**src/rtl/instruction_fetch_stage_pkg.sv**
```systemverilog
`default_nettype none
// ---------------------------------------------------------------------------
// instruction_fetch_stage_pkg: widths and constants shared by the fetch stage.
// Rev 1.0
// ---------------------------------------------------------------------------
package instruction_fetch_stage_pkg;

  localparam int XLEN = 32;
  localparam int ILEN = 32;

  localparam logic [XLEN-1:0] DEFAULT_RESET_PC = 32'h0000_0000;
  localparam logic [ILEN-1:0] NOP_INSTRUCTION  = 32'h0000_0013;

  typedef logic [XLEN-1:0] addr_t;
  typedef logic [ILEN-1:0] instr_t;

  function automatic addr_t word_align(input addr_t a);
    return {a[XLEN-1:2], 2'b00};
  endfunction

endpackage
`default_nettype wire

```
**src/rtl/instruction_fetch_stage_reservation_buffer.sv**
```systemverilog
`default_nettype none
// ---------------------------------------------------------------------------
// fetch_reservation_buffer: in-order staging of fetched words with their PCs.
// Rev 1.0
// ---------------------------------------------------------------------------
module fetch_reservation_buffer
  import instruction_fetch_stage_pkg::*;
#(
  parameter int BUFFER_DEPTH = 4
) (
  input  logic                          CLK,
  input  logic                          RST,
  input  logic                          flush,
  input  logic                          alloc,
  input  addr_t                         alloc_pc,
  input  logic                          rsp_valid,
  input  instr_t                        rsp_data,
  input  logic                          pop,
  output logic [$clog2(BUFFER_DEPTH):0] reserved,
  output logic                          head_valid,
  output addr_t                         head_pc,
  output instr_t                        head_instr
);

  localparam int PTR_W     = $clog2(BUFFER_DEPTH);
  localparam int DISCARD_W = PTR_W + 4;
  localparam logic [PTR_W:0]     c_ptr_one     = (PTR_W+1)'(1);
  localparam logic [DISCARD_W-1:0] c_discard_one = DISCARD_W'(1);

  addr_t                 r_pc    [BUFFER_DEPTH];
  instr_t                r_instr [BUFFER_DEPTH];
  logic [BUFFER_DEPTH-1:0] r_filled;
  logic [PTR_W:0]        r_head, r_fill, r_alloc;
  logic [DISCARD_W-1:0]  r_discard;

  logic [PTR_W-1:0] w_head_idx, w_fill_idx, w_alloc_idx;
  logic [PTR_W:0]   w_unfilled;
  logic             w_accept;

  assign w_head_idx  = r_head[PTR_W-1:0];
  assign w_fill_idx  = r_fill[PTR_W-1:0];
  assign w_alloc_idx = r_alloc[PTR_W-1:0];
  assign reserved    = r_alloc - r_head;
  assign w_unfilled  = r_alloc - r_fill;
  assign w_accept    = rsp_valid && (r_discard == '0) && !flush;

  // Filled bits are cleared on allocation, so a stale bit is harmless once flushed.
  assign head_valid = (reserved != '0) && r_filled[w_head_idx];
  assign head_pc    = r_pc[w_head_idx];
  assign head_instr = r_instr[w_head_idx];

  always_ff @(posedge CLK) begin
    if (alloc)    r_pc[w_alloc_idx]   <= alloc_pc;
    if (w_accept) r_instr[w_fill_idx] <= rsp_data;
  end

  always_ff @(posedge CLK or posedge RST) begin
    if (RST) begin
      r_head    <= '0;
      r_fill    <= '0;
      r_alloc   <= '0;
      r_filled  <= '0;
      r_discard <= '0;
    end else if (flush) begin
      r_head    <= r_alloc;
      r_fill    <= r_alloc;
      // Words still owed by memory: earlier discards plus this path's unfilled entries.
      r_discard <= r_discard + DISCARD_W'(w_unfilled) - DISCARD_W'(rsp_valid);
    end else begin
      if (alloc) begin
        r_alloc               <= r_alloc + c_ptr_one;
        r_filled[w_alloc_idx] <= 1'b0;
      end
      if (w_accept) begin
        r_fill               <= r_fill + c_ptr_one;
        r_filled[w_fill_idx] <= 1'b1;
      end else if (rsp_valid) begin
        r_discard <= r_discard - c_discard_one;
      end
      if (pop) r_head <= r_head + c_ptr_one;
    end
  end

`ifndef SYNTHESIS
  assert property (@(posedge CLK) disable iff (RST)
    rsp_valid |-> ((r_discard != '0) || (w_unfilled != '0)));
`endif

endmodule
`default_nettype wire

```
**src/rtl/instruction_fetch_stage.sv**
```systemverilog
`default_nettype none
// ---------------------------------------------------------------------------
// instruction_fetch_stage: PC register, imem request issue and decode output.
// Rev 1.0
// ---------------------------------------------------------------------------
module instruction_fetch_stage
  import instruction_fetch_stage_pkg::*;
#(
  parameter logic [XLEN-1:0] RESET_PC     = DEFAULT_RESET_PC,
  parameter int              BUFFER_DEPTH = 4
) (
  input  logic            CLK,
  input  logic            RST,
  input  logic            STALL_FETCH_STAGE,
  input  logic            BRANCH_TAKEN,
  input  logic [XLEN-1:0] BRANCH_TARGET,
  output logic            IMEM_REQ,
  output logic [XLEN-1:0] IMEM_ADDR,
  input  logic            IMEM_READY,
  input  logic            IMEM_RVALID,
  input  logic [ILEN-1:0] IMEM_RDATA,
  output logic [ILEN-1:0] INSTRUCTION,
  output logic [XLEN-1:0] PC_OUT,
  output logic            INSTRUCTION_VALID
);

  localparam int CNT_W = $clog2(BUFFER_DEPTH) + 1;
  localparam logic [CNT_W-1:0] c_depth = CNT_W'(BUFFER_DEPTH);

  addr_t            r_pc;
  logic [CNT_W-1:0] w_reserved;
  logic             w_head_valid;
  addr_t            w_head_pc;
  instr_t           w_head_instr;
  logic             w_pop;
  logic             w_fire;

  // A pop this cycle frees a slot, so a full buffer can still issue.
  assign w_pop     = w_head_valid && !STALL_FETCH_STAGE && !BRANCH_TAKEN;
  assign IMEM_REQ  = !RST && !BRANCH_TAKEN && ((w_reserved - CNT_W'(w_pop)) < c_depth);
  assign IMEM_ADDR = r_pc;
  assign w_fire    = IMEM_REQ && IMEM_READY;

  always_ff @(posedge CLK or posedge RST) begin
    if (RST)               r_pc <= word_align(RESET_PC);
    else if (BRANCH_TAKEN) r_pc <= word_align(BRANCH_TARGET);
    else if (w_fire)       r_pc <= r_pc + 32'd4;
  end

  fetch_reservation_buffer #(
    .BUFFER_DEPTH (BUFFER_DEPTH)
  ) u_buffer (
    .CLK        (CLK),
    .RST        (RST),
    .flush      (BRANCH_TAKEN),
    .alloc      (w_fire),
    .alloc_pc   (r_pc),
    .rsp_valid  (IMEM_RVALID),
    .rsp_data   (IMEM_RDATA),
    .pop        (w_pop),
    .reserved   (w_reserved),
    .head_valid (w_head_valid),
    .head_pc    (w_head_pc),
    .head_instr (w_head_instr)
  );

  assign INSTRUCTION_VALID = w_head_valid;
  assign INSTRUCTION       = w_head_valid ? w_head_instr : NOP_INSTRUCTION;
  assign PC_OUT            = w_head_valid ? w_head_pc : '0;

endmodule
`default_nettype wire

```
**config.mk**
```make
export PLATFORM = ihp-sg13g2
export DESIGN_NAME = instruction_fetch_stage
export DESIGN_NICKNAME = d
export VERILOG_FILES = /design/src/rtl/instruction_fetch_stage_pkg.sv /design/src/rtl/instruction_fetch_stage_reservation_buffer.sv /design/src/rtl/instruction_fetch_stage.sv
export SDC_FILE = /design/constraint.sdc
export NUM_CORES = 1
export LEC_CHECK = 0
export ABC_AREA = 0
export BUFFER_PORTS_ARGS = -buffer_cell sg13g2_buf_4
export CAP_MARGIN = 20
export CORE_MARGIN = 18
export CORE_UTILIZATION = 40
export CTS_CLUSTER_SIZE = 7
export DETAILED_ROUTE_END_ITERATION = 16
export GPL_TIMING_DRIVEN = 0
export PLACE_DENSITY_LB_ADDON = 0.08
export SLEW_MARGIN = 20
export SYNTH_ARGS = -nofsm -noshare
export SYNTH_HDL_FRONTEND = slang
export SYNTH_SLANG_ARGS = --single-unit
```
**constraint.sdc**
```tcl
create_clock -name CLK -period 1.8 [get_ports CLK]
set_input_delay 0.18 -clock CLK [delete_from_list [all_inputs] [get_ports CLK]]
set_output_delay 0.18 -clock CLK [all_outputs]
set_load 0.03 [all_outputs]
```
==> impl_metrics.py, run 1 <==
metrics = {
    "cts": {
        "clkSlewWorstSetupHoldPaths_ps": 30,
        "cts.sinks": 297,
        "clock_latency_ps": 320,
        "cts_buffer_depth": 3,
        "cts_buffers": 52,
        "cts_root_buf": "buf_8",
        "htreeDepth": 3,
        "cts_tree": "done",
    },
    "global_route": {
        "grt_antenna_before_repair": 0,
        "grt_max_degree": 9,
        "grt_overflow": 0,
        "grt_pass1_vias": 11200,
        "track_usage": 0.0872,
        "grt_pass1_wl_microns": 86400,
    },
    "die": {
        "die-area_sq_mm": 0.0868,
        "io_pins": 168,
        "coreArea_sq_mm": 0.0664,
        "die_h_microns": 295,
        "taps": 0,
        "rows": 68,
        "start_util": 0.403,
        "die-width_microns": 295,
    },
    "setup_path": {
        "crit_type": "reg2out",
        "start_kind": "flop",
        "worst_ep_required_time_ps": 1620,
        "critPathCaptureType": "output port",
        "worst-r2r-cell-count": 13,
        "arrival_ps": 1650,
        "crit_fanout": 8,
    },
    "logic_synthesis": {
        "synthCells": 1165,
        "ys_types": 37,
        "synthFlopType": "dfrbpq_1",
        "syn_area_sq_mm": 0.0267,
        "yosys_register_bits": 297,
        "avgSynthCellArea_sq_um": 23.0,
        "synth-seq-area-share": 0.544,
        "yosys_warnings": 1,
    },
    "run_status": {
        "violations": "negative setup slack",
        "outcome": "finished with violations",
    },
    "timing": {
        "tns_ps": -72.1,
        "max_freq_mhz": 548,
        "worstMarginPinSlew_ps": 392,
        "fin_worst_hold_slack_ps": 37.2,
        "rsz0062_at_grt": "true",
        "slew_violations": 0,
        "hold_viol": 0,
        "drv_fanout": 0,
        "layout_setup_ws_ps": -25.4,
        "skew_ps": 14.2,
        "setup_viol": 5,
        "fin_crit_sh": 1.01,
        "slew_headroom": 0.844,
        "layout_min_cycle_time_ps": 1830,
    },
    "power": {
        "power_uw": 28900,
        "power_density_mw_per_mm2": 790,
        "p_leak_uw": 2.18,
        "vdd_drop_max_mv": 19.2,
    },
    "routing": {
        "first_iter_violations": 349,
        "postRouteAntennaNets": 0,
        "routed_via_density": 5.83,
        "vias": 10300,
        "wirelength_microns": 58500,
        "wire_per_inst_microns": 33.1,
        "drc": 0,
        "drtPass1Iterations": 5,
    },
    "finish": {
        "fill_cells": 3442,
        "final_common_cell": "dfrbpq_1",
        "seqCellArea_sq_mm": 0.0146,
        "postLayoutCoreUtil": 0.550,
        "drive_above_1_share": 0.250,
        "nets": 1831,
        "antenna_cells": 0,
        "multiInputGateArea_sq_mm": 0.0112,
        "final_cell_mix": "dfrbpq_1, mux2_1, tiehi",
        "syn_to_final_growth_pct": 36.5,
    },
    "placed_design": {
        "globalplace.congestion": 0.496,
        "hpwlAfterDp_microns": 44400,
        "portBuffers": 159,
    },
    "flow_run": {
        "drv_cap": 0,
    },
    "hold_path": {
        "hold_path_depth": 3,
        "hold_class": "in2reg",
    },
}
-- worst max-delay path, cell delays in order, from the launching register on --
cell and delay [ps]:
dfrbpq_2 180, nor2b_2 90, a21o_2 150, and3_1 100, o21ai_1 120, buf_2 110
nand2_2 90, buf_16 130, buf_16 90, buf_16 80, nor2b_2 90, buf_8 110
-- worst paths after layout --
check	start	to	slack, ps
min in group asynchronous	RST	u_buffer.r_head[1]$_DFFE_PP0P_	340
worst max-delay path	u_buffer.r_head[0]$_DFFE_PP0P_	INSTRUCTION[2]	-30
worst min-delay path	BRANCH_TARGET[4]	IMEM_ADDR[4]$_DFFE_PP0P_	40
worst min register to register	u_buffer.r_pc[1][20]$_DFFE_PP_	u_buffer.r_pc[1][20]$_DFFE_PP_	290
worst max register to register	u_buffer.r_alloc[1]$_DFFE_PP0P_	u_buffer.r_pc[3][7]$_DFFE_PP_	10
max in group asynchronous	RST	IMEM_ADDR[4]$_DFFE_PP0P_	780
-- final cells by class --
type,count,area share
Buffer,110,0.0379
Clock buffer,57,0.0654
Clock inverter,1,0.000298
Inverter,24,0.00407
Multi-Input combinational cell,722,0.308
Sequential cell,297,0.399
Tie cell,252,0.0501
Timing Repair Buffer,302,0.136
-- routing by layer --
layer / wire length (microns) / track usage / share of wire / vias up
Metal1: - / - / - / 5413
Metal2: 30900 / 0.210 / 0.53 / 4729
Metal3: 26600 / 0.145 / 0.45 / 144
Metal4: 1030 / 0 / 0.018 / 2
Metal5: 10 / 0 / 0.00017 / -
-- Yosys cell counts (all sizes together) (9+ instances only) --
master / n / area, sq um
nand2: 48 / 348
and2: 9 / 81.6
buf: 120 / 1070
nor3: 14 / 156
mux2: 250 / 4540
nand4: 21 / 229
inv: 24 / 131
xnor2: 23 / 334
nand2b: 12 / 109
dfrbpq: 297 / 14500
nor2b: 90 / 820
mux4: 63 / 2400
nor2: 20 / 145
nand3: 41 / 372
or3: 12 / 152
o21ai: 34 / 308
a21oi: 19 / 172
a22oi: 21 / 228
and3: 11 / 140
-- timing repair --
item,in CTS,in global routing
hold endpoints to repair,2,0
hold buffers,2,0
setup buffers,42,22
resized for setup,292,77
pin swaps,20,23
endpoints found under the setup margin,310,288
-- sequential cells by signal (all words and copies together) (netlist names) --
name and cells:
u_buffer.r_instr 128, u_buffer.r_pc 120, IMEM_ADDR 30, u_buffer.r_discard 6, u_buffer.r_filled 4, u_buffer.r_alloc 3, u_buffer.r_fill 3, u_buffer.r_head 3
-- kinds of logic after synthesis --
kind of cell / synth area share
flip-flops: 0.544
XOR/XNOR: 0.0152
AND/OR/NAND/NOR: 0.106
buffers and inverters: 0.0448
AO/OA/AOI/OAI: 0.0302
multiplexers: 0.259
other: 0.000543
-- power breakdown --
part	internal [uW]	switching, uW	total, uW
logic	6220	4010	10200
registers	11600	659	12300
clock network	4220	2100	6330
-- through the flow --
step | instance area [sq um] | std cells | worst slack (ps)
3_5_place_dp | 31500 | 1659 | -570
4_1_cts | 35900 | 1755 | -65.8
2_1_floorplan | 28600 | 1415 | 137
3_3_place_gp | 30900 | 1574 | -709
6_report | 36500 | 1765 | -25.4
5_1_grt | 36500 | 1765 | -151
(Power assumes the default switching activity.)
==> run 2, diff against run 1 <==
--- a/config.mk
+++ b/config.mk
@@ -13,7 +13,8 @@
 export CTS_CLUSTER_SIZE = 7
 export DETAILED_ROUTE_END_ITERATION = 16
 export GPL_TIMING_DRIVEN = 0
-export PLACE_DENSITY_LB_ADDON = 0.08
+export PLACE_DENSITY = 0.57
+export SKIP_LAST_GASP = 1
 export SLEW_MARGIN = 20
 export SYNTH_ARGS = -nofsm -noshare
 export SYNTH_HDL_FRONTEND = slang
==> impl_metrics.py, run 2 (synthesized netlist as in run 1, its figures left out) <==
metrics = {
    "run_status": {
        "outcome": "finished with violations",
        "violations": "negative setup slack",
    },
    "setup_path": {
        "worst_ep_required_time_ps": 1620,
        "crit_fanout": 8,
        "arrival_ps": 1650,
        "crit_type": "reg2out",
        "start_kind": "flop",
        "critPathCaptureType": "output port",
    },
    "global_route": {
        "grt_antenna_before_repair": 0,
        "grt_pass1_vias": 11200,
        "grt_pass1_wl_microns": 86900,
        "track_usage": 0.0888,
        "grt_max_degree": 9,
        "grt_overflow": 0,
    },
    "die": {
        "die-width_microns": 295,
        "die-area_sq_mm": 0.0868,
        "io_pins": 168,
        "die_h_microns": 295,
        "taps": 0,
        "rows": 68,
        "coreArea_sq_mm": 0.0664,
        "start_util": 0.403,
    },
    "placed_design": {
        "dpl_cell_area_sq_mm": 0.0315,
        "globalplace.congestion": 0.498,
        "hpwlAfterDp_microns": 45400,
        "place_ws_ps": -847,
        "portBuffers": 159,
    },
    "cts": {
        "cts_buffer_depth": 3,
        "cts.sinks": 297,
        "clock_latency_ps": 330,
        "clkSlewWorstSetupHoldPaths_ps": 30,
        "cts_tree": "done",
        "cts_buffers": 52,
        "htreeDepth": 3,
        "cts_root_buf": "buf_8",
    },
    "timing": {
        "max_freq_mhz": 545,
        "tns_ps": -270,
        "hold_viol": 0,
        "layout_setup_ws_ps": -34.3,
        "layout_min_cycle_time_ps": 1830,
        "setup_viol": 24,
        "drv_fanout": 0,
        "skew_ps": 10.1,
        "slew_violations": 0,
        "worstMarginPinSlew_ps": 287,
        "slew_headroom": 0.885,
        "fin_crit_sh": 1.02,
        "rsz0062_at_grt": "true",
    },
    "routing": {
        "wl_metal2_microns": 31900,
        "drtPass1Iterations": 4,
        "wirelength_microns": 60100,
        "vias": 10400,
        "wl_metal4_microns": 1240,
        "postRouteAntennaNets": 0,
        "routed_via_density": 5.86,
        "drc": 0,
        "wire_per_inst_microns": 33.9,
        "metal3_length_microns": 26900,
        "first_iter_violations": 405,
    },
    "flow_run": {
        "drv_cap": 0,
    },
    "finish": {
        "nets": 1839,
        "regMostFlops": "u_buffer.r_instr",
        "final_cell_mix": "dfrbpq_1, mux2_1, tiehi",
        "fill_cells": 3417,
        "final_common_cell": "dfrbpq_1",
        "syn_to_final_growth_pct": 36.9,
        "seqCellArea_sq_mm": 0.0146,
        "largest_reg_flops": 128,
        "multiInputGateArea_sq_mm": 0.0112,
        "antenna_cells": 0,
        "final_area_sq_mm": 0.0366,
        "drive_above_1_share": 0.245,
    },
    "power": {
        "power_density_mw_per_mm2": 789,
        "power_uw": 28900,
        "vdd_drop_max_mv": 14.6,
        "p_leak_uw": 2.18,
    },
    "hold_path": {
        "hold_class": "in2reg",
    },
}
==> run 2: cell types whose count changed in the layout (fill, tap and decap cells not counted), moves of 4 or more <==
| cell | change |
|---|---|
| buf_1 | +8 |
| buf_16 | +4 |
| buf_8 | -8 |
| dfrbpq_1 | -4 |
| dfrbpq_2 | +4 |
| nor2b_1 | +9 |
| nor2b_2 | -9 |
==> run 2: worst max-delay path, stage by stage, from the launching register on <==
cell and delay, ps:
dfrbpq_2 200, nor2b_2 140, a21o_2 130, a21oi_2 70
o21ai_1 150, nand2_2 90, buf_8 100, buf_16 90
buf_16 80, buf_16 80, nor2b_2 100, buf_8 110
==> run 2: path summary, 6_finish.rpt <==
| path | to | slack (ps) | depth (start not counted) | startpoint |
|---|---|---|---|---|
| max in group asynchronous | IMEM_ADDR[2]$_DFFE_PP0P_ | 740 | 6 | RST |
| min in group asynchronous | u_buffer.r_discard[3]$_DFFE_PP0P_ | 390 | 4 | RST |
| setup / recovery | PC_OUT[31] | -30 | 11 | u_buffer.r_head[0]$_DFFE_PP0P_ |
| hold / removal | IMEM_ADDR[4]$_DFFE_PP0P_ | 40 | 3 | BRANCH_TARGET[4] |
| setup reg to reg | u_buffer.r_pc[2][14]$_DFFE_PP_ | -10 | 14 | u_buffer.r_alloc[1]$_DFFE_PP0P_ |
| hold reg to reg | u_buffer.r_pc[1][20]$_DFFE_PP_ | 280 | 2 | u_buffer.r_pc[1][20]$_DFFE_PP_ |
==> run 2: per-stage QoR <==
| stage | utilization | hold slack [ps] | cells |
|---|---|---|---|
| 2_1_floorplan | - | 262 | 1415 |
| 3_3_place_gp | 0.465 | 278 | 1574 |
| 3_5_place_dp | 0.475 | 281 | 1661 |
| 4_1_cts | 0.538 | 4.77 | 1750 |
| 5_1_grt | 0.552 | 12.4 | 1773 |
| 6_report | 0.552 | 37.9 | 1773 |
==> run 2: cell type report <==
cell class | count | area share
Multi-Input combinational cell | 722 | 0.306
Sequential cell | 297 | 0.398
Clock inverter | 1 | 0.000297
Tie cell | 252 | 0.0500
Timing Repair Buffer | 310 | 0.139
Clock buffer | 57 | 0.0653
Buffer | 110 | 0.0374
Inverter | 24 | 0.00396
==> run 2: what timing repair did <==
item | 4_1_cts | 5_1_grt
setup buffers | 31 | 31
resized for setup | 250 | 92
endpoints found under the hold margin | 4 | 0
pin swaps | 19 | 16
hold buffers | 4 | 0
endpoints found under the setup margin | 297 | 261
==> run 2: layer usage <==
| layer | track usage | up-vias | share of wire |
|---|---|---|---|
| Metal1 | - | 5423 | - |
| Metal2 | 0.211 | 4813 | 0.53 |
| Metal3 | 0.148 | 155 | 0.45 |
| Metal4 | 0.00262 | 0 | 0.021 |
| Metal5 | 0 | - | 0 |
==> run 2: where the power goes <==
part	internal [uW]	total [uW]	switching (uW)
Clock	4220	6310	2090
Combinational	6230	10200	4020
Sequential	11600	12300	675
Total	22100	28900	6780
==> run 3, diff against run 2 <==
==> constraint.sdc (replaced) <==
create_clock -name CLK -period 1.8 [get_ports CLK]
set_input_delay 0.27 -clock CLK [delete_from_list [all_inputs] [get_ports CLK]]
set_output_delay 0.27 -clock CLK [all_outputs]
set_load 0.03 [all_outputs]
==> impl_metrics.py, run 3 (synthesized netlist as in run 1, its figures left out) <==
metrics = {
    "finish": {
        "drive_above_1_share": 0.251,
        "largest_reg_flops": 128,
        "regMostFlops": "u_buffer.r_instr",
        "nets": 1839,
        "final_area_sq_mm": 0.0366,
        "syn_to_final_growth_pct": 36.8,
        "final_cell_mix": "dfrbpq_1, mux2_1, tiehi",
        "final_common_cell": "dfrbpq_1",
        "fill_cells": 3397,
        "antenna_cells": 0,
    },
    "routing": {
        "wire_per_inst_microns": 33.7,
        "vias": 10400,
        "first_iter_violations": 455,
        "drc": 0,
        "routed_via_density": 5.85,
        "drtPass1Iterations": 4,
        "wirelength_microns": 59800,
        "postRouteAntennaNets": 0,
    },
    "placed_design": {
        "globalplace.congestion": 0.498,
        "hpwlAfterDp_microns": 45400,
        "place_ws_ps": -847,
        "dpl_cell_area_sq_mm": 0.0315,
        "portBuffers": 159,
    },
    "die": {
        "start_util": 0.403,
        "die_h_microns": 295,
        "taps": 0,
        "rows": 68,
        "coreArea_sq_mm": 0.0664,
        "die-width_microns": 295,
        "die-area_sq_mm": 0.0868,
        "io_pins": 168,
    },
    "power": {
        "power_density_mw_per_mm2": 785,
        "p_leak_uw": 2.19,
        "vdd_drop_max_mv": 9.19,
    },
    "global_route": {
        "grt_max_degree": 9,
        "grt_pass1_vias": 11200,
        "grt_antenna_before_repair": 0,
        "track_usage": 0.0889,
        "grt_pass1_wl_microns": 87000,
        "grt_overflow": 0,
    },
    "cts": {
        "cts_root_buf": "buf_8",
        "clock_latency_ps": 330,
        "clkSlewWorstSetupHoldPaths_ps": 30,
        "htreeDepth": 3,
        "cts_buffers": 52,
        "cts.sinks": 297,
        "cts_tree": "done",
        "cts_buffer_depth": 3,
    },
    "setup_path": {
        "critPathCaptureType": "output port",
        "slowest_delay_ps": 190,
        "crit_type": "reg2out",
        "worst_ep_required_time_ps": 1530,
        "crit_fanout": 8,
        "arrival_ps": 1670,
        "start_kind": "flop",
        "crit_path_frequent_cell": "buf_16",
        "slowest_stage": "dfrbpq_2",
        "crit_chain": "nor2b_2, a21o_2, and3_1, o21ai_1, nand2_2, buf_8, buf_16, buf_16, buf_16, nor2b_2, buf_8",
    },
    "timing": {
        "drv_fanout": 0,
        "layout_setup_ws_ps": -137,
        "rsz0062_at_grt": "true",
        "hold_viol": 0,
        "max_freq_mhz": 516,
        "fin_crit_sh": 1.08,
        "tns_ps": -7030,
        "slew_violations": 0,
        "skew_ps": 10.7,
        "layout_min_cycle_time_ps": 1940,
        "setup_viol": 96,
        "slew_headroom": 0.877,
        "worstMarginPinSlew_ps": 308,
    },
    "run_status": {
        "outcome": "finished with violations",
        "violations": "negative setup slack",
    },
    "flow_run": {
        "drv_cap": 0,
    },
    "hold_path": {
        "hold_class": "in2reg",
    },
}
run 3: cell count changes in the layout (fill, tap and decap cells not counted), sizes merged:
cell         previous run  this run
buf                   473       477
dlygate4sd3             4         0
run 3: what timing repair did:
item | in CTS | in global routing
setup buffers | 42 | 24
hold buffers | 0 | 0
endpoints found under the setup margin | 297 | 280
resized for setup | 270 | 90
cloned | 0 | 0
pin swaps | 20 | 24
run 3: worst paths after layout:
path                                                      from                           endpoint  slack [ps]  cells after the start
worst max-delay path            u_buffer.r_head[0]$_DFFE_PP0P_                    INSTRUCTION[30]        -140                     11
worst min-delay path                         BRANCH_TARGET[26]          IMEM_ADDR[26]$_DFFE_PP0P_         110                      3
worst max register to register  u_buffer.r_head[0]$_DFFE_PP0P_     u_buffer.r_pc[2][14]$_DFFE_PP_         -70                     13
worst min register to register  u_buffer.r_pc[1][20]$_DFFE_PP_     u_buffer.r_pc[1][20]$_DFFE_PP_         280                      2
max in group asynchronous                                  RST           IMEM_ADDR[2]$_DFFE_PP0P_         650                      6
min in group asynchronous                                  RST  u_buffer.r_discard[3]$_DFFE_PP0P_         460                      4
run 3: area by class of cell:
type	count	area, sq um	share of cell area
buffer	110	1360	0.0370
clock buffer	57	2390	0.0653
clock inverter	1	10.9	0.000297
inverter	24	134	0.00367
multi-input combinational	722	11200	0.307
sequential	297	14600	0.398
tie	252	1830	0.0500
timing repair buffer	310	5090	0.139
run 3: per-layer routing:
metal,up-vias,global-route usage,wire (microns)
Metal1,5428,-,-
Metal2,4785,0.212,31700
Metal3,161,0.147,26900
Metal4,0,0.00207,1210
Metal5,-,0,0
run 3: report_power, final:
part / internal, uW / switching (uW)
clock: 4220 / 2090
combinational: 6120 / 3990
sequential: 11700 / 671
total: 22000 / 6750
run 3: critical path: cells and delay by family, from the launching register on:
kind	cells	cell delay, ps
compound gates	2	320
buf+inv	5	440
flops	1	190
simple gates	4	390
run 3: stage by stage:
step	power [uW]	util	cells	hold slack, ps
after floorplan	17800	-	1415	262
after global placement	19800	0.465	1574	278
after detailed placement	20200	0.475	1661	281
after CTS	28400	0.541	1756	76.7
after global routing	29800	0.551	1773	73.7
final	28700	0.551	1773	113
